**src/rtl/execute_forward_unit.sv**
```systemverilog
// -----------------------------------------------------------------------------
// execute_forward_unit
//
// Execute-stage control for the operand datapath. It keeps the EX-stage copy of
// the decoded operand fields and picks a forwarding source for each of the three
// operands (A = Rn, B = Rm, S = Rs). It also detects load-use hazards against
// the nearest downstream stage and requests stalls. On a stall or a branch flush
// it presents a bubble to the datapath.
//
// Parameters
//   NUM_FWD  : number of downstream forwarding sources (0 = memory, 1 = wb, ...)
//   RADDR_W  : register index width
//   PC_REG   : register index that always reads the PC and is never forwarded
//   LOAD_LAT : total stall cycles inserted on a load-use hazard (1..7)
//
// Ports
//   clk, rst                 clock, synchronous active-high reset
//   dec_valid                decode presents an instruction
//   dec_rn/rm/rs             source register indices
//   dec_use                  {use_rs, use_rm, use_rn} operand-read flags
//   dec_rd, dec_is_load      destination index and load flag, passed down
//   flush                    kill the EX contents (branch taken / mispredict)
//   fwd_valid[k]             source k holds a live register write
//   fwd_rd[k*RADDR_W +: ..]  destination register of source k
//   fwd_pending[k]           data of source k is not available yet
//   sel_A/B/S                0 = regfile, k+1 = forward source k, NUM_FWD+1 = PC
//   en_A/B/S                 operand register load enables
//   ex_valid                 EX holds a live, non-stalled instruction
//   ex_rd, ex_is_load        destination and load flag of the EX instruction
//   stall_req                hold fetch/decode this cycle
// -----------------------------------------------------------------------------
module execute_forward_unit #(
  parameter int NUM_FWD  = 2,
  parameter int RADDR_W  = 4,
  parameter int PC_REG   = 15,
  parameter int LOAD_LAT = 1,
  localparam int SEL_W   = $clog2(NUM_FWD + 2)
) (
  input  logic                       clk,
  input  logic                       rst,
  input  logic                       dec_valid,
  input  logic [RADDR_W-1:0]         dec_rn,
  input  logic [RADDR_W-1:0]         dec_rm,
  input  logic [RADDR_W-1:0]         dec_rs,
  input  logic [2:0]                 dec_use,
  input  logic [RADDR_W-1:0]         dec_rd,
  input  logic                       dec_is_load,
  input  logic                       flush,
  input  logic [NUM_FWD-1:0]         fwd_valid,
  input  logic [NUM_FWD*RADDR_W-1:0] fwd_rd,
  input  logic [NUM_FWD-1:0]         fwd_pending,
  output logic [SEL_W-1:0]           sel_A,
  output logic [SEL_W-1:0]           sel_B,
  output logic [SEL_W-1:0]           sel_S,
  output logic                       en_A,
  output logic                       en_B,
  output logic                       en_S,
  output logic                       ex_valid,
  output logic [RADDR_W-1:0]         ex_rd,
  output logic                       ex_is_load,
  output logic                       stall_req
);

  localparam logic [RADDR_W-1:0] PC_IDX  = RADDR_W'(PC_REG);
  localparam logic [SEL_W-1:0]   SEL_PC  = SEL_W'(NUM_FWD + 1);
  localparam logic [SEL_W-1:0]   SEL_SRC0 = SEL_W'(1);

  typedef enum logic {
    ST_RUN   = 1'b0,
    ST_STALL = 1'b1
  } state_t;

  state_t state_q, state_d;
  logic [2:0] cnt_q, cnt_d;

  // EX-stage copy of the decoded instruction
  logic               valid_q, valid_d;
  logic [RADDR_W-1:0] rn_q, rn_d;
  logic [RADDR_W-1:0] rm_q, rm_d;
  logic [RADDR_W-1:0] rs_q, rs_d;
  logic [2:0]         use_q, use_d;
  logic [RADDR_W-1:0] rd_q, rd_d;
  logic               is_load_q, is_load_d;

  // Live EX instruction; forced low while reset is held so every output is 0.
  logic live;
  assign live = valid_q && !rst;

  // Operand indices packed in {rs, rm, rn} order to line up with use_q bits.
  logic [3*RADDR_W-1:0] src_idx;
  assign src_idx = {rs_q, rm_q, rn_q};

  // ---------------------------------------------------------------------------
  // Per-operand source selection and load-use detection
  // ---------------------------------------------------------------------------
  genvar gi;
  generate
    for (gi = 0; gi < 3; gi++) begin : gen_op
      logic [RADDR_W-1:0] idx;
      logic [SEL_W-1:0]   sel;
      logic               hit_pending0;
      logic               en;

      assign idx = src_idx[gi*RADDR_W +: RADDR_W];

      always_comb begin
        sel = '0;
        if (live && use_q[gi]) begin
          if (idx == PC_IDX) begin
            sel = SEL_PC;
          end else begin
            // Walk from oldest to youngest so the lowest matching index wins.
            for (int k = NUM_FWD - 1; k >= 0; k--) begin
              if (fwd_valid[k] && (fwd_rd[k*RADDR_W +: RADDR_W] == idx)) begin
                sel = SEL_W'(k + 1);
              end
            end
          end
        end
      end

      // Only the nearest source can still be waiting on load data; an older
      // pending source is covered by the datapath and never stalls.
      assign hit_pending0 = (sel == SEL_SRC0) && fwd_pending[0];
      assign en           = live && use_q[gi] && !stall_req;
    end
  endgenerate

  assign sel_A = gen_op[0].sel;
  assign sel_B = gen_op[1].sel;
  assign sel_S = gen_op[2].sel;
  assign en_A  = gen_op[0].en;
  assign en_B  = gen_op[1].en;
  assign en_S  = gen_op[2].en;

  logic hazard;
  assign hazard = (state_q == ST_RUN) &&
                  (gen_op[0].hit_pending0 || gen_op[1].hit_pending0 || gen_op[2].hit_pending0);

  // ---------------------------------------------------------------------------
  // Stall FSM
  //   The RUN cycle that detects the hazard is itself the first stall cycle, so
  //   the STALL state covers the remaining LOAD_LAT-1 cycles. cnt holds the
  //   number of stall cycles still to come including the current one.
  // ---------------------------------------------------------------------------
  always_comb begin
    state_d   = state_q;
    cnt_d     = cnt_q;
    stall_req = 1'b0;
    if (rst) begin
      state_d = ST_RUN;
      cnt_d   = '0;
    end else if (flush) begin
      // Flush dominates: the EX instruction dies, so nothing is worth stalling for.
      state_d = ST_RUN;
      cnt_d   = '0;
    end else begin
      unique case (state_q)
        ST_RUN: begin
          if (hazard) begin
            stall_req = 1'b1;
            if (LOAD_LAT > 1) begin
              state_d = ST_STALL;
              cnt_d   = 3'(LOAD_LAT - 1);
            end
          end
        end
        ST_STALL: begin
          stall_req = 1'b1;
          if (cnt_q <= 3'd1) begin
            state_d = ST_RUN;
            cnt_d   = '0;
          end else begin
            cnt_d = cnt_q - 3'd1;
          end
        end
        default: begin
          state_d = ST_RUN;
          cnt_d   = '0;
        end
      endcase
    end
  end

  // ---------------------------------------------------------------------------
  // EX register next-state
  // ---------------------------------------------------------------------------
  always_comb begin
    valid_d   = valid_q;
    rn_d      = rn_q;
    rm_d      = rm_q;
    rs_d      = rs_q;
    use_d     = use_q;
    rd_d      = rd_q;
    is_load_d = is_load_q;
    if (flush) begin
      valid_d = 1'b0;
    end else if (!stall_req) begin
      valid_d   = dec_valid;
      rn_d      = dec_rn;
      rm_d      = dec_rm;
      rs_d      = dec_rs;
      use_d     = dec_use;
      rd_d      = dec_rd;
      is_load_d = dec_is_load;
    end
  end

  always_ff @(posedge clk) begin
    if (rst) begin
      state_q   <= ST_RUN;
      cnt_q     <= '0;
      valid_q   <= 1'b0;
      rn_q      <= '0;
      rm_q      <= '0;
      rs_q      <= '0;
      use_q     <= '0;
      rd_q      <= '0;
      is_load_q <= 1'b0;
    end else begin
      state_q   <= state_d;
      cnt_q     <= cnt_d;
      valid_q   <= valid_d;
      rn_q      <= rn_d;
      rm_q      <= rm_d;
      rs_q      <= rs_d;
      use_q     <= use_d;
      rd_q      <= rd_d;
      is_load_q <= is_load_d;
    end
  end

  // A stalled instruction is shown downstream as a bubble.
  assign ex_valid   = live && !stall_req;
  assign ex_rd      = rd_q;
  assign ex_is_load = is_load_q;

endmodule

```
**config.mk**
```make
export PLATFORM = ihp-sg13g2
export DESIGN_NAME = execute_forward_unit
export DESIGN_NICKNAME = d
export VERILOG_FILES = /design/src/rtl/execute_forward_unit.sv
export SDC_FILE = /design/constraint.sdc
export NUM_CORES = 1
export LEC_CHECK = 0
export ABC_AREA = 0
export CORE_MARGIN = 25
export CORE_UTILIZATION = 65
export CTS_CLUSTER_SIZE = 6
export DETAILED_ROUTE_END_ITERATION = 7
export DONT_BUFFER_PORTS = 1
export PLACE_DENSITY = 0.89
export SETUP_SLACK_MARGIN = 0.15
export SLEW_MARGIN = 20
export SYNTH_ARGS = -nofsm -noshare
export SYNTH_HDL_FRONTEND = slang
export SYNTH_SLANG_ARGS = --single-unit
```
**constraint.sdc**
```tcl
create_clock -name clk -period 3.25 [get_ports clk]
set_input_delay 0.1625 -clock clk [delete_from_list [all_inputs] [get_ports clk]]
set_output_delay 0.1625 -clock clk [all_outputs]
set_load 0.01 [all_outputs]
```
# Word-level counts from Yosys, hierarchy flattened
# Index checks and enable logic that the tools add are counted.
# W data, S select, Z words.
dict set report totals {
  reg_bits 25
  in_bits 36
  out_inout_bits 16
  elab_cells 69
}
dict set report op_classes {
  addsub 1
  magnitude_cmp 1
  n_eq_ne 12
  muxes 18
  n_bitwise 3
  reduce_logical 25
}
# cell n
set op_table {}
lappend op_table {{$eq A4 B4 Y1} 6}
lappend op_table {{$mux W2} 12}
lappend op_table {{$logic_and A1 B1 Y1} 18}
lappend op_table {{$eq A4 B4 Y1 const B} 3}
lappend op_table {{$eq A2 B1 Y1 const B} 3}
lappend op_table {{$mux W1} 4}
lappend op_table {{$le A3 B1 Y1 const B} 1}
lappend op_table {{$mux W3} 1}
lappend op_table {{$not A1 Y1} 3}
lappend op_table {{$reduce_or A3 Y1} 1}
lappend op_table {{$sub A3 B1 Y3 const B} 1}
lappend op_table {{$logic_not A1 Y1} 2}
lappend op_table {{$logic_or A1 B1 Y1} 2}
lappend op_table {{$pmux W1 S2} 1}
lappend op_table {{$reduce_and A2 Y1} 1}
lappend op_table {{$reduce_or A2 Y1} 1}

# Longest topological paths before layout
# Gate-level depths: netlist of run 1.
dict set report logic_depth {
  depth_word 17
  ltp_mapped 7
  depth_no_buf 5
}

# Least setup slack after synthesis of run 1
# No wires, ideal clock.
dict set report synth_path {
  kind {input -> register}
  from {input port rst}
  to {register is_load_q (netlist: ex_is_load)}
  setup_time_ps 118
  t_arrival_ps 1012
  t_required_ps 3132
  path_slack_ps 2119
  cell_stages 7
  path_buffers 2
  path_cell_list {buf_8 nand3b_1 nor4_1 a22oi_1 a21o_2 buf_8 mux2_1}
}
dict set report synth_via {
  elab_chain_len 15
  elab_cells_between_ends 23
  classes_between {eq/ne (3); mux (7); bitwise (1); reduce/logical (12)}
}
# element line_no
set synth_lines {}
lappend synth_lines {{start: declaration} 40} ;# input logic rst,
lappend synth_lines {{$logic_not A1 Y1} 87} ;# assign live = valid_q && !rst;
lappend synth_lines {{$logic_and A1 B1 Y1} 87}
lappend synth_lines {{$logic_and A1 B1 Y1} 108} ;# if (live && use_q[gi]) begin
lappend synth_lines {{$mux W2} 108}
lappend synth_lines {{$eq A2 B1 Y1} 124} ;# assign hit_pending0 = (sel == SEL_SRC0) && fwd_pending[0];
lappend synth_lines {{$logic_and A1 B1 Y1} 124}
lappend synth_lines {{$logic_or A1 B1 Y1 (2 in a row)} 138} ;# (gen_op[0].hit_pending0 || gen_op[1].hit_pending0 || gen_op[2].hit_pending0);
lappend synth_lines {{$logic_and A1 B1 Y1} 137} ;# assign hazard = (state_q == ST_RUN) &&
lappend synth_lines {{$mux W1} 160} ;# if (hazard) begin
lappend synth_lines {{$pmux W1 S2} 158} ;# unique case (state_q)
lappend synth_lines {{$mux W1} 153} ;# end else if (flush) begin
lappend synth_lines {{$mux W1} 150} ;# if (rst) begin
lappend synth_lines {{$not A1 Y1 (no source line)} -}
lappend synth_lines {{$reduce_and A2 Y1 (no source line)} -}
lappend synth_lines {{end signal: assignment} 229} ;# is_load_q <= is_load_d;
lappend synth_lines {{end: declaration} 83} ;# logic is_load_q, is_load_d;
# Several ways; a longest one is shown, not always the timed one.
# A chain may end at the register's enable or synchronous reset.

# Final worst setup path of run 1
dict set report layout_path {
  from {register valid_q}
  to {register is_load_q (netlist: ex_is_load)}
}
dict set report layout_via {
  elab_chain_len 14
  elab_cells_between_ends 22
  classes_between {eq/ne (3); mux (7); bitwise (1); reduce/logical (11)}
}
# element line_no
set layout_lines {}
lappend layout_lines {{start: declaration} 77} ;# logic valid_q, valid_d;
lappend layout_lines {{start signal: assignment} 223} ;# valid_q <= valid_d;
lappend layout_lines {{$logic_and A1 B1 Y1 *} 87}
lappend layout_lines {{$logic_and A1 B1 Y1} 108}
lappend layout_lines {{$mux W2} 108}
lappend layout_lines {{$eq A2 B1 Y1} 124}
lappend layout_lines {{$logic_and A1 B1 Y1} 124}
lappend layout_lines {{$logic_or A1 B1 Y1} 138}
lappend layout_lines {{$logic_or A1 B1 Y1 *} 138}
lappend layout_lines {{$logic_and A1 B1 Y1 *} 137}
lappend layout_lines {{$mux W1 *} 160}
lappend layout_lines {{$pmux W1 S2 *} 158}
lappend layout_lines {{$mux W1 *} 153}
lappend layout_lines {{$mux W1 *} 150}
lappend layout_lines {{$not A1 Y1 (no source line) *} -}
lappend layout_lines {{$reduce_and A2 Y1 (no source line) *} -}
# Every way passes the cells marked *; elsewhere a longest branch is shown, timed or not.

==> qor.csv, run 1 <==
stage;metric;value;unit
run_status;status;finished, final reports clean;
global_routing;initial antenna violation count;0;
clock_network;Post-CTS Resized;0;
global_routing;number of global-route vias before repair;1313;
power_and_ir_drop;pwr/cell area;192;nW/um2
setup_path;worst path arrival time;1.60;ns
clock_network;Max clock buf depth;2;
timing;Peak Freq;666;MHz
finish;P&R area growth vs syn;4.94;%
clock_network;CTS H-Tree Depth;2;
place;DP HPWL;4920;um
routing;DR pass1 iterations;4;
floorplan;row count;17;
timing;final-report max-slew violation count;0;
setup_path;Worst Path Buf+Inv;1;
timing;Setup Skew;0.0100;ns
timing;final setup vio count;0;
clock_network;clock tree sinks;25;
floorplan;Die Span Y;118;um
timing;setup tns final;0;ns
synthesis;sequential cell area fraction in the yosys report;40.2;%
setup_path;Setup CP Type;reg2reg;
job;max-cap viol count;0;
setup_path;delay-heaviest family, CP;compound AO/OA/AOI/OAI gates;
global_routing;Most Crowded Layer GR;Metal2;
setup_path;CP endpoint kind;flip-flop;
routing;1st-iter DRT viols;50;
clock_network;clock root cell;buf_2;
routing;Post-route DRC;0;
global_routing;first-pass GRT wire length;9110;um
routing;drt total wl;5970;um
finish;leading cell type in the layout, fill and taps excluded;nor2b_1;
finish;Ant. Diodes;0;
timing;Final Cycle Share;46.2;%
setup_path;Reg2Reg Depth;6;
synthesis;Synth cell types;25;
timing;relative slew slack;90.4;%
clock_network;CTS tree;built;
global_routing;Metal2 usage;15.3;%
place;placer's final routability congestion estimate;0.573;
timing;actual slew at the worst max-slew pin;0.241;ns
finish;share of layout cells above drive strength 1;3.86;%
synthesis;mean area per synthesized cell;16.9;um2
global_routing;GR Util Metal3;8.99;%
finish;fill cell total of the finished layout;201;
synthesis;synthesized flop and latch total;25;
place;input/output buffers;0;
floorplan;Die Wd;118;um
timing;fin crit period;1.50;ns
global_routing;GRT Util Overall;5.91;%
finish;Post-Layout Cell Count;207;
synthesis;Mapped Area;3050;um2
global_routing;total grt overflow;0;
timing;max-fanout violation count;0;
finish;multi-input logic area;1690;um2
routing;vias post-DR;1320;
power_and_ir_drop;Max IR drop VDD;1.38;mV
setup_path;crit-path max cell delay;0.24;ns
finish;commonest non-fill, non-tap cells in the layout;nor2b_1 (38), dfrbpq_1 (25), tiehi (25);
setup_path;CP max FO;8;
global_routing;Metal4 usage;0.100;%
setup_path;crit-path cells;nand3b_1 > nor4_1 > a22oi_1 > a21o_2 > buf_1 > mux2_1;
clock_network;Worst-path clk slew;0.08;ns
floorplan;Ports;52;
timing;Fin. Hold Viols;0;
clock_network;Skew-Pair Late Insertion Delay;0.21;ns
setup_path;CP Depth;6;
routing;Via density;6.38;
floorplan;Std-Cell Core Area;4350;um2
min_path;Hold Path Stages;2;
setup_path;CP required;3.34;ns
setup_path;crit path launch type;flip-flop;
global_routing;pin count of the biggest net entering global routing;48;
floorplan;initial core utilization;70.0;%
synthesis;Post-Syn Instances;180;
floorplan;total die area;14000;um2
setup_path;Worst path slowest cell;dfrbpq_1;
finish;nets;242;
floorplan;Tap Cells;0;
clock_network;Hold-fix buffers, CTS;0;
power_and_ir_drop;Leakage;85.7;nW
routing;post-route ant nets;0;
finish;Storage cell area;1220;um2
min_path;hold crit path type;in2reg;
place;Placed Cells;199;
timing;unrepaired setup endpoints after global routing;false;
clock_network;post-CTS setup buffer count;0;
synthesis;yosys warns;1;
routing;WL/cell;28.9;um
clock_network;TritonCTS buffer count;5;
## logic make-up (layout without fill, tap and decap cells)
group	Yosys count	after routing	synth area share, %
compound gates	17	17	5.48
mux	21	21	12.5
other cells	1	25	0.238
xor+xnor	24	24	11.4
simple gates	81	81	26.1
buf+inv	11	14	3.99
flops	25	25	40.2
## per-stage QoR
stage	hold slack, ns	power, W	util, %	area (um2)	setup slack [ns]
6_report	0.0934	0.000614	73.5	3200	1.75
5_1_grt	0.0616	0.000638	73.5	3200	1.60
4_1_cts	0.0850	0.000616	73.5	3200	1.75
3_5_place_dp	0.288	0.000522	72.1	3140	1.78
3_3_place_gp	0.289	0.000517	72.1	3140	1.85
2_1_floorplan	0.275	0.000518	-	3220	2.12
## metal layers
metal / wire (um) / vias to the layer above
Metal1: - / 662
Metal2: 3260 / 609
Metal3: 2570 / 45
Metal4: 136 / 4
Metal5: 14 / -
## cell usage after synthesis
library cell | number | share of area [%]
nor4_1 | 2 | 0.71
nor2b_1 | 38 | 11
nand3b_1 | 7 | 2.9
mux2_1 | 21 | 13
or2_1 | 2 | 0.60
nand4_1 | 6 | 2.1
buf_1 | 4 | 0.95
a22oi_1 | 1 | 0.36
xor2_1 | 21 | 10
and4_1 | 3 | 1.4
a21oi_1 | 10 | 3.0
inv_1 | 4 | 0.71
a21o_2 | 1 | 0.48
nand2b_1 | 5 | 1.5
nor3_1 | 9 | 2.7
nor4_2 | 1 | 0.71
nor2_1 | 6 | 1.4
o21ai_1 | 4 | 1.2
tiehi | 1 | 0.24
and3_1 | 1 | 0.42
and2_1 | 1 | 0.30
a21oi_2 | 1 | 0.48
xnor2_1 | 3 | 1.4
dfrbpq_1 | 25 | 40
buf_8 | 3 | 2.3
## power by group
part | switching (W) | internal, W
Combinational | 0.0000265 | 0.0000422
Sequential | 0.0000143 | 0.000432
Clock | 0.0000657 | 0.0000338
## layout make-up
| type | instances | area share, % |
|---|---|---|
| repair buffers | 2 | 0.454 |
| multi-input cells | 143 | 53.0 |
| clock buffers | 5 | 1.42 |
| tie cells | 25 | 5.68 |
| flip-flops and latches | 25 | 38.3 |
| clock inverters | 3 | 0.511 |
| inverters | 4 | 0.681 |
## final timing paths
path / start / end / slack (ns)
worst max-delay path: valid_q / ex_is_load / 1.75
worst min-delay path: flush / cnt_q[0] / 0.09
worst max register to register: valid_q / ex_is_load / 1.75
worst min register to register: cnt_q[0] / cnt_q[0] / 0.31
## registers in the layout (all words and copies together), names as in the netlist
register,flops
ex_is_load,1
valid_q,1
use_q,3
ex_rd,4
gen_op.idx,12
cnt_q,3
state_q,1
Note: power is estimated with default switching activity, not from simulation.
==> run 2: changes to the inputs <==
--- a/config.mk
+++ b/config.mk
@@ -5,13 +5,13 @@
 export SDC_FILE = /design/constraint.sdc
 export NUM_CORES = 1
 export LEC_CHECK = 0
-export ABC_AREA = 0
+export ABC_AREA = 1
 export CORE_MARGIN = 25
-export CORE_UTILIZATION = 65
+export CORE_UTILIZATION = 57
 export CTS_CLUSTER_SIZE = 6
 export DETAILED_ROUTE_END_ITERATION = 7
 export DONT_BUFFER_PORTS = 1
-export PLACE_DENSITY = 0.89
+export PLACE_DENSITY = 0.83
 export SETUP_SLACK_MARGIN = 0.15
 export SLEW_MARGIN = 20
 export SYNTH_ARGS = -nofsm -noshare
==> constraint.sdc (replaced) <==
create_clock -name clk -period 1.3 [get_ports clk]
set_input_delay 0.065 -clock clk [delete_from_list [all_inputs] [get_ports clk]]
set_output_delay 0.065 -clock clk [all_outputs]
set_load 0.01 [all_outputs]
==> run 2 against run 1 <==
Net effect: the flow now finishes with violations (setup timing); global-route usage up 0.89 points; register-to-register slack worse by 1.9 ns; final area up 29%; clock-buffer cell count did not move; non-clock buffer count grew 62; worst hold slack lost 0.046 ns; worst setup slack worse by 1.9 ns; highest routed layer is now Metal4.
==> qor.csv, run 2 <==
stage;metric;value;unit;change
run_status;status;complete, but fails checks;;
run_status;failing checks;setup timing;;
clock_network;Skew-Pair Late Insertion Delay;0.20;ns;about the same
setup_path;Worst Path Buf+Inv;4;;+3
synthesis;sequential cell area fraction in the yosys report;38.6;%;-1.6 points
finish;P&R area growth vs syn;29.5;%;
setup_path;CP max FO;3;;-5
power_and_ir_drop;Max IR drop VDD;3.05;mV;+120%
synthesis;predominant post-synthesis flop cell;dfrbpq_1;;
synthesis;largest family of logic cells by synthesized area;simple AND/OR/NAND/NOR gates;;
setup_path;CP Depth;10;;+4
clock_network;CTS tree;built;;
setup_path;crit path launch type;flip-flop;;
setup_path;worst path arrival time;1.40;ns;-0.20 ns
setup_path;CP required;1.24;ns;-2.10 ns
timing;Fin. Hold Viols;0;;unchanged
job;max-cap viol count;0;;unchanged
routing;WL/cell;23.2;um;-20%
floorplan;row count;19;;+2
clock_network;TritonCTS buffer count;5;;unchanged
timing;unrepaired setup endpoints after global routing;true;;
power_and_ir_drop;total power;0.00166;W;+170%
setup_path;Worst path slowest cell;nand4_1;;
synthesis;multiplexer area fraction after synthesis;0;%;-13 points
timing;Peak Freq;683;MHz;
synthesis;synth cell count leaders;inv_1 (43), nand2_1 (43), dfrbpq_1 (25), nand4_1 (25), nor2b_1 (25);;
timing;final setup vio count;26;;+26
routing;drt total wl;7860;um;+31%
global_routing;pin count of the biggest net entering global routing;9;;-81%
timing;actual slew at the worst max-slew pin;0.243;ns;+0.00225 ns
floorplan;Ports;52;;unchanged
timing;Final WS setup;-0.165;ns;-1.91 ns
setup_path;CP endpoint kind;primary output;;
finish;commonest non-fill, non-tap cells in the layout;inv_1 (41), buf_1 (41), nand2_1 (37);;
timing;worst hold slack;0.0479;ns;-0.0455 ns
synthesis;Mapped Area;3170;um2;+4.2%
place;Placed Area;3670;um2;+17%
synthesis;Synth area leaders;dfrbpq_1 (39%), nand2_1 (9.8%), nand4_1 (8.6%), inv_1 (7.4%), nor2b_1 (7.1%);;
setup_path;Reg2Reg Depth;11;;+5
floorplan;total die area;15500;um2;+11%
synthesis;synthesized flop and latch total;25;;unchanged
floorplan;initial core utilization;59.8;%;-10 points
setup_path;crit-path cells;buf_1 > nand4_1 > nand4_1 > nand3_1 > nand2_2 > buf_8 > nand2_2 > buf_2 > nor2_2 > buf_2;;
clock_network;Worst-path clk slew;0.05;ns;-0.03 ns
synthesis;post-synth top area share;38.6;%;-1.6 points
timing;relative slew slack;90.3;%;about the same
min_path;hold crit path type;in2reg;;
routing;Post-route DRC;0;;unchanged
routing;post-route ant nets;0;;unchanged
power_and_ir_drop;Leakage;98.6;nW;+15%
synthesis;area leader, netlist;dfrbpq_1;;
place;input/output buffers;0;;unchanged
synthesis;mean area per synthesized cell;12.5;um2;-26%
min_path;Hold Path Stages;3;;+1
routing;Via density;5.37;;-16%
global_routing;GRT Util Overall;6.80;%;+0.89 points
global_routing;number of global-route vias before repair;1784;;+36%
setup_path;Setup CP Type;reg2out;;
floorplan;Die Span Y;125;um;+5.2%
finish;final instance area;4110;um2;+29%
timing;final-report max-slew violation count;0;;unchanged
place;pre-CTS setup slack;-0.0913;ns;-1.87 ns
synthesis;yosys warns;1;;unchanged
timing;Setup Skew;0.00507;ns;-0.00495 ns
finish;fill cell total of the finished layout;239;;+19%
floorplan;Tap Cells;0;;unchanged
global_routing;first-pass GRT wire length;11700;um;+28%
synthesis;post-synthesis compound-gate area fraction;3.89;%;-1.6 points
place;DP HPWL;6090;um;+24%
synthesis;xor/xnor cell area share of the yosys netlist;7.32;%;-4.1 points
clock_network;clock tree sinks;25;;unchanged
finish;multi-input logic area;1720;um2;+1.4%
global_routing;initial antenna violation count;0;;unchanged
routing;vias post-DR;1822;;+38%
timing;max-fanout violation count;0;;unchanged
floorplan;Die Wd;125;um;+5.2%
synthesis;Post-Syn Instances;253;;+41%
power_and_ir_drop;pwr/cell area;404;nW/um2;+110%
synthesis;Synth cell types;22;;-12%
finish;Ant. Diodes;0;;unchanged
global_routing;total grt overflow;0;;unchanged
synthesis;simple-gate area share of the yosys netlist;39.7;%;+14 points
setup_path;delay-heaviest family, CP;simple AND/OR/NAND/NOR gates;;
clock_network;Max clock buf depth;2;;unchanged
clock_network;CTS H-Tree Depth;2;;unchanged
timing;Final Cycle Share;113;%;
floorplan;Std-Cell Core Area;5310;um2;+22%
setup_path;crit-path max cell delay;0.25;ns;about the same
routing;DR pass1 iterations;4;;unchanged
timing;fin crit period;1.46;ns;
finish;share of layout cells above drive strength 1;20.6;%;+17 points
routing;1st-iter DRT viols;98;;+96%
place;placer's final routability congestion estimate;0.541;;-5.5%
finish;Storage cell area;1240;um2;+1.2%
finish;nets;374;;+55%
finish;number of flip-flops in the largest register;12;;unchanged
clock_network;clock root cell;buf_4;;
==> run 2: cell count changes in the layout (fill, tap and decap cells not counted), moves of 9 or more <==
cell     before  now
xor2_1       21    6
buf_1         2   41
nand2_1       0   37
inv_1         7   41
nor2_1        6   15
nor2b_1      38   20
nand4_1       6   25
mux2_1       21    0
==> run 2: repair_timing <==
| action | in CTS | in global routing |
|---|---|---|
| endpoints found under the hold margin | 1 | 0 |
| pin swaps | 7 | 11 |
| hold buffers | 1 | 0 |
| setup buffers | 11 | 3 |
| endpoints found under the setup margin | 26 | 32 |
| gates resized for setup | 36 | 19 |
==> run 2: final timing paths <==
path                            to        startpoint  slack (ns)
setup / recovery              en_A  gen_op[0].idx[1]       -0.16
hold / removal            ex_rd[3]               rst        0.05
setup reg to reg  gen_op[2].idx[3]  gen_op[0].idx[1]       -0.14
hold reg to reg           cnt_q[2]          cnt_q[2]        0.32
==> run 2: cell type report <==
cell class              count  area share [%]
clock inverters             3           0.397
multi-input cells         174            41.8
repair buffers             64            15.6
inverters                  43            5.92
clock buffers               5            1.77
flip-flops and latches     25            30.2
tie cells                  25            4.42
==> run 2: cells by family (layout without fill, tap and decap cells) <==
group,Yosys count,count (layout)
compound gates,13,13
xor+xnor,16,16
buf+inv,53,115
flops,25,25
other cells,1,25
simple gates,145,145
==> run 2: power by group <==
part	switching [W]	internal, W
Sequential	0.0000251	0.00109
Clock	0.000173	0.000149
Combinational	0.000107	0.000119
==> run 2: routing by layer <==
layer,wire length (um),global-route usage (%),share of wire (%),vias up
Metal1,-,-,-,964
Metal4,366,0.178,4.7,0
Metal2,4300,18.3,55,793
Metal3,3190,9.75,41,65
Metal5,0,0,0,-
==> run 2: per-stage QoR <==
stage          TNS (ns)  instances  utilization, %
4_1_cts           -2.13        336            75.6
3_3_place_gp    -0.0295        316            69.0
3_5_place_dp     -0.960        316            69.0
5_1_grt           -5.52        339            77.4
6_report          -3.12        339            77.4
2_1_floorplan         0        277               -
==> run 2: worst register-to-register path: cells and delay by family, from the launching register on <==
family | cells | stage delay (ns)
DFF | 1 | 0.19
buffers and inverters | 4 | 0.38
and+or+nand+nor | 7 | 0.76
==> run 3: changes to the inputs <==
--- a/config.mk
+++ b/config.mk
@@ -7,11 +7,11 @@
 export LEC_CHECK = 0
 export ABC_AREA = 1
 export CORE_MARGIN = 25
-export CORE_UTILIZATION = 57
+export CORE_UTILIZATION = 65
 export CTS_CLUSTER_SIZE = 6
 export DETAILED_ROUTE_END_ITERATION = 7
 export DONT_BUFFER_PORTS = 1
-export PLACE_DENSITY = 0.83
+export PLACE_DENSITY = 0.89
 export SETUP_SLACK_MARGIN = 0.15
 export SLEW_MARGIN = 20
 export SYNTH_ARGS = -nofsm -noshare
==> constraint.sdc (replaced) <==
create_clock -name clk -period 1.9 [get_ports clk]
set_input_delay 0.095 -clock clk [delete_from_list [all_inputs] [get_ports clk]]
set_output_delay 0.095 -clock clk [all_outputs]
set_load 0.01 [all_outputs]
==> run 3 against run 2 <==
Net effect: the run now ends clean; clock skew grew 0.0027 ns; die area shrank 7.5%; worst setup slack gained 0.51 ns; sequential power shrank 32%; critical path depth grew 4; clock power shrank 47%; register-to-register slack gained 0.48 ns; total power shrank 37%; via count shrank 11%; critical endpoint is now gen_op[2].idx[2]; highest routed layer unchanged.
==> qor.csv, run 3 (synthesis results as in run 2) <==
stage;metric;value;unit;change
floorplan;Ports;52;;unchanged
floorplan;row count;18;;-1
job;max-cap viol count;0;;unchanged
finish;share of layout cells above drive strength 1;5.14;%;-16 points
timing;Setup Skew;0.00774;ns;+0.00267 ns
clock_network;Max clock buf depth;2;;unchanged
finish;Storage cell area;1230;um2;-0.88%
timing;unrepaired setup endpoints after global routing;false;;
power_and_ir_drop;Leakage;89.4;nW;-9.3%
routing;Via density;5.54;;+3.2%
floorplan;Die Span Y;120;um;-3.8%
global_routing;pin count of the biggest net entering global routing;9;;unchanged
run_status;status;finished, final reports clean;;
routing;drt total wl;6460;um;-18%
routing;1st-iter DRT viols;91;;-7.1%
setup_path;Worst Setup SP;gen_op[2].idx[1];;
setup_path;CP endpoint kind;flip-flop;;
routing;post-route ant nets;0;;unchanged
floorplan;initial core utilization;67.5;%;+7.7 points
floorplan;total die area;14400;um2;-7.5%
finish;multi-input logic area;1620;um2;-5.6%
clock_network;Worst-path clk slew;0.08;ns;+0.03 ns
finish;commonest non-fill, non-tap cells in the layout;inv_1 (46), nand2_1 (42), nor2b_1 (25), nand4_1 (25), tiehi (25);;
setup_path;worst path arrival time;1.65;ns;+0.25 ns
global_routing;total grt overflow;0;;unchanged
setup_path;Setup CP Type;reg2reg;;
finish;P&R area growth vs syn;8.92;%;
timing;setup tns final;0;ns;+3.12 ns
floorplan;Die Wd;120;um;-3.8%
place;placer's final routability congestion estimate;0.550;;+1.6%
timing;Fin. Hold Viols;0;;unchanged
timing;Peak Freq;641;MHz;
timing;final-report max-slew violation count;0;;unchanged
finish;Ant. Diodes;0;;unchanged
timing;final setup vio count;0;;-100%
global_routing;first-pass GRT wire length;9990;um;-14%
finish;fill cell total of the finished layout;240;;+0.42%
clock_network;TritonCTS buffer count;5;;unchanged
routing;Post-route DRC;0;;unchanged
global_routing;number of global-route vias before repair;1587;;-11%
place;input/output buffers;0;;unchanged
routing;DR pass1 iterations;4;;unchanged
global_routing;GRT Util Overall;6.22;%;-0.58 points
routing;WL/cell;22.1;um;-4.6%
floorplan;Tap Cells;0;;unchanged
timing;max-fanout violation count;0;;unchanged
min_path;Hold Path Origin;dec_valid;;
finish;number of flip-flops in the largest register;12;;unchanged
clock_network;clock tree sinks;25;;unchanged
finish;nets;327;;-13%
clock_network;Skew-Pair Late Insertion Delay;0.20;ns;about the same
clock_network;CTS H-Tree Depth;2;;unchanged
global_routing;initial antenna violation count;0;;unchanged
setup_path;crit path launch type;flip-flop;;
power_and_ir_drop;Max IR drop VDD;2.93;mV;-3.9%
routing;vias post-DR;1619;;-11%
setup_path;CP required;1.99;ns;+0.75 ns
setup_path;launching point of the worst reg2reg path;gen_op[2].idx[1];;
timing;relative slew slack;91.3;%;+1.0 points
place;DP HPWL;5400;um;-11%
clock_network;CTS tree;built;;
timing;Final Cycle Share;82.1;%;
timing;actual slew at the worst max-slew pin;0.218;ns;-0.0250 ns
min_path;hold crit path type;in2reg;;
finish;leading cell type in the layout, fill and taps excluded;inv_1;;
clock_network;clock root cell;buf_2;;
floorplan;Std-Cell Core Area;4700;um2;-11%
clock_network;Hold-fix buffers, CTS;0;;-1
timing;fin crit period;1.56;ns;
timing;worst hold slack;0.0205;ns;-0.0273 ns
power_and_ir_drop;pwr/cell area;302;nW/um2;-25%
setup_path;CP max FO;7;;+4
run 3: cell count changes in the layout (fill, tap and decap cells not counted), sizes merged:
cell	delta
dlygate4sd3	-1
buf	-46
run 3: metrics by stage:
| stage | worst slack (ns) | std cells | total power [W] | instance area [um2] | utilization, % |
|---|---|---|---|---|---|
| 4_1_cts | 0.241 | 288 | 0.00104 | 3410 | 72.6 |
| 2_1_floorplan | 0.748 | 277 | 0.000863 | 3350 | - |
| 6_report | 0.341 | 292 | 0.00104 | 3460 | 73.5 |
| 3_3_place_gp | 0.361 | 280 | 0.000879 | 3350 | 71.3 |
| 3_5_place_dp | 0.308 | 280 | 0.000884 | 3350 | 71.3 |
| 5_1_grt | 0.159 | 292 | 0.00108 | 3460 | 73.5 |
run 3: path summary, 6_finish.rpt:
| check | endpoint | slack, ns | cells past startpoint |
|---|---|---|---|
| setup / recovery | gen_op[2].idx[2] | 0.34 | 14 |
| hold / removal | valid_q | 0.02 | 2 |
| setup reg to reg | gen_op[2].idx[2] | 0.34 | 14 |
| hold reg to reg | cnt_q[2] | 0.31 | 2 |
run 3: what timing repair did:
item,in CTS,in global routing
resized for setup,0,3
setup endpoints to repair,0,20
setup buffers,0,4
run 3: area by class of cell:
class                      count  area share (%)
tie                           25            5.25
inverter                      43            6.77
sequential                    25            35.5
clock buffer                   5            1.31
timing repair buffer          17            3.78
clock inverter                 3           0.472
multi-input combinational    174            46.9
run 3: worst max-delay path, cell delays in order, from the launching register on:
cell and delay [ns]:
dfrbpq_1 0.23, inv_1 0.07, nor2_1 0.04, nor2_1 0.06
nor2b_1 0.12, nand2_2 0.07, a21oi_2 0.11, nand2_1 0.11
nand3_1 0.07, nand2_2 0.08, nand3_1 0.07, buf_4 0.11
buf_1 0.14, nand2b_1 0.08, nor2b_1 0.08
run 3: metal layers:
metal / track usage [%] / vias to the layer above / wire length (um)
Metal2: 16.0 / 704 / 3430
Metal4: 0 / 0 / 279
Metal1: - / 864 / -
Metal3: 9.64 / 51 / 2750
Metal5: 0 / - / 0
run 3: where the power goes:
| group | total [W] | internal [W] | switching (W) |
|---|---|---|---|
| Clock | 0.000171 | 0.0000579 | 0.000113 |
| Combinational | 0.000119 | 0.0000605 | 0.0000583 |
| Sequential | 0.000755 | 0.000736 | 0.0000189 |
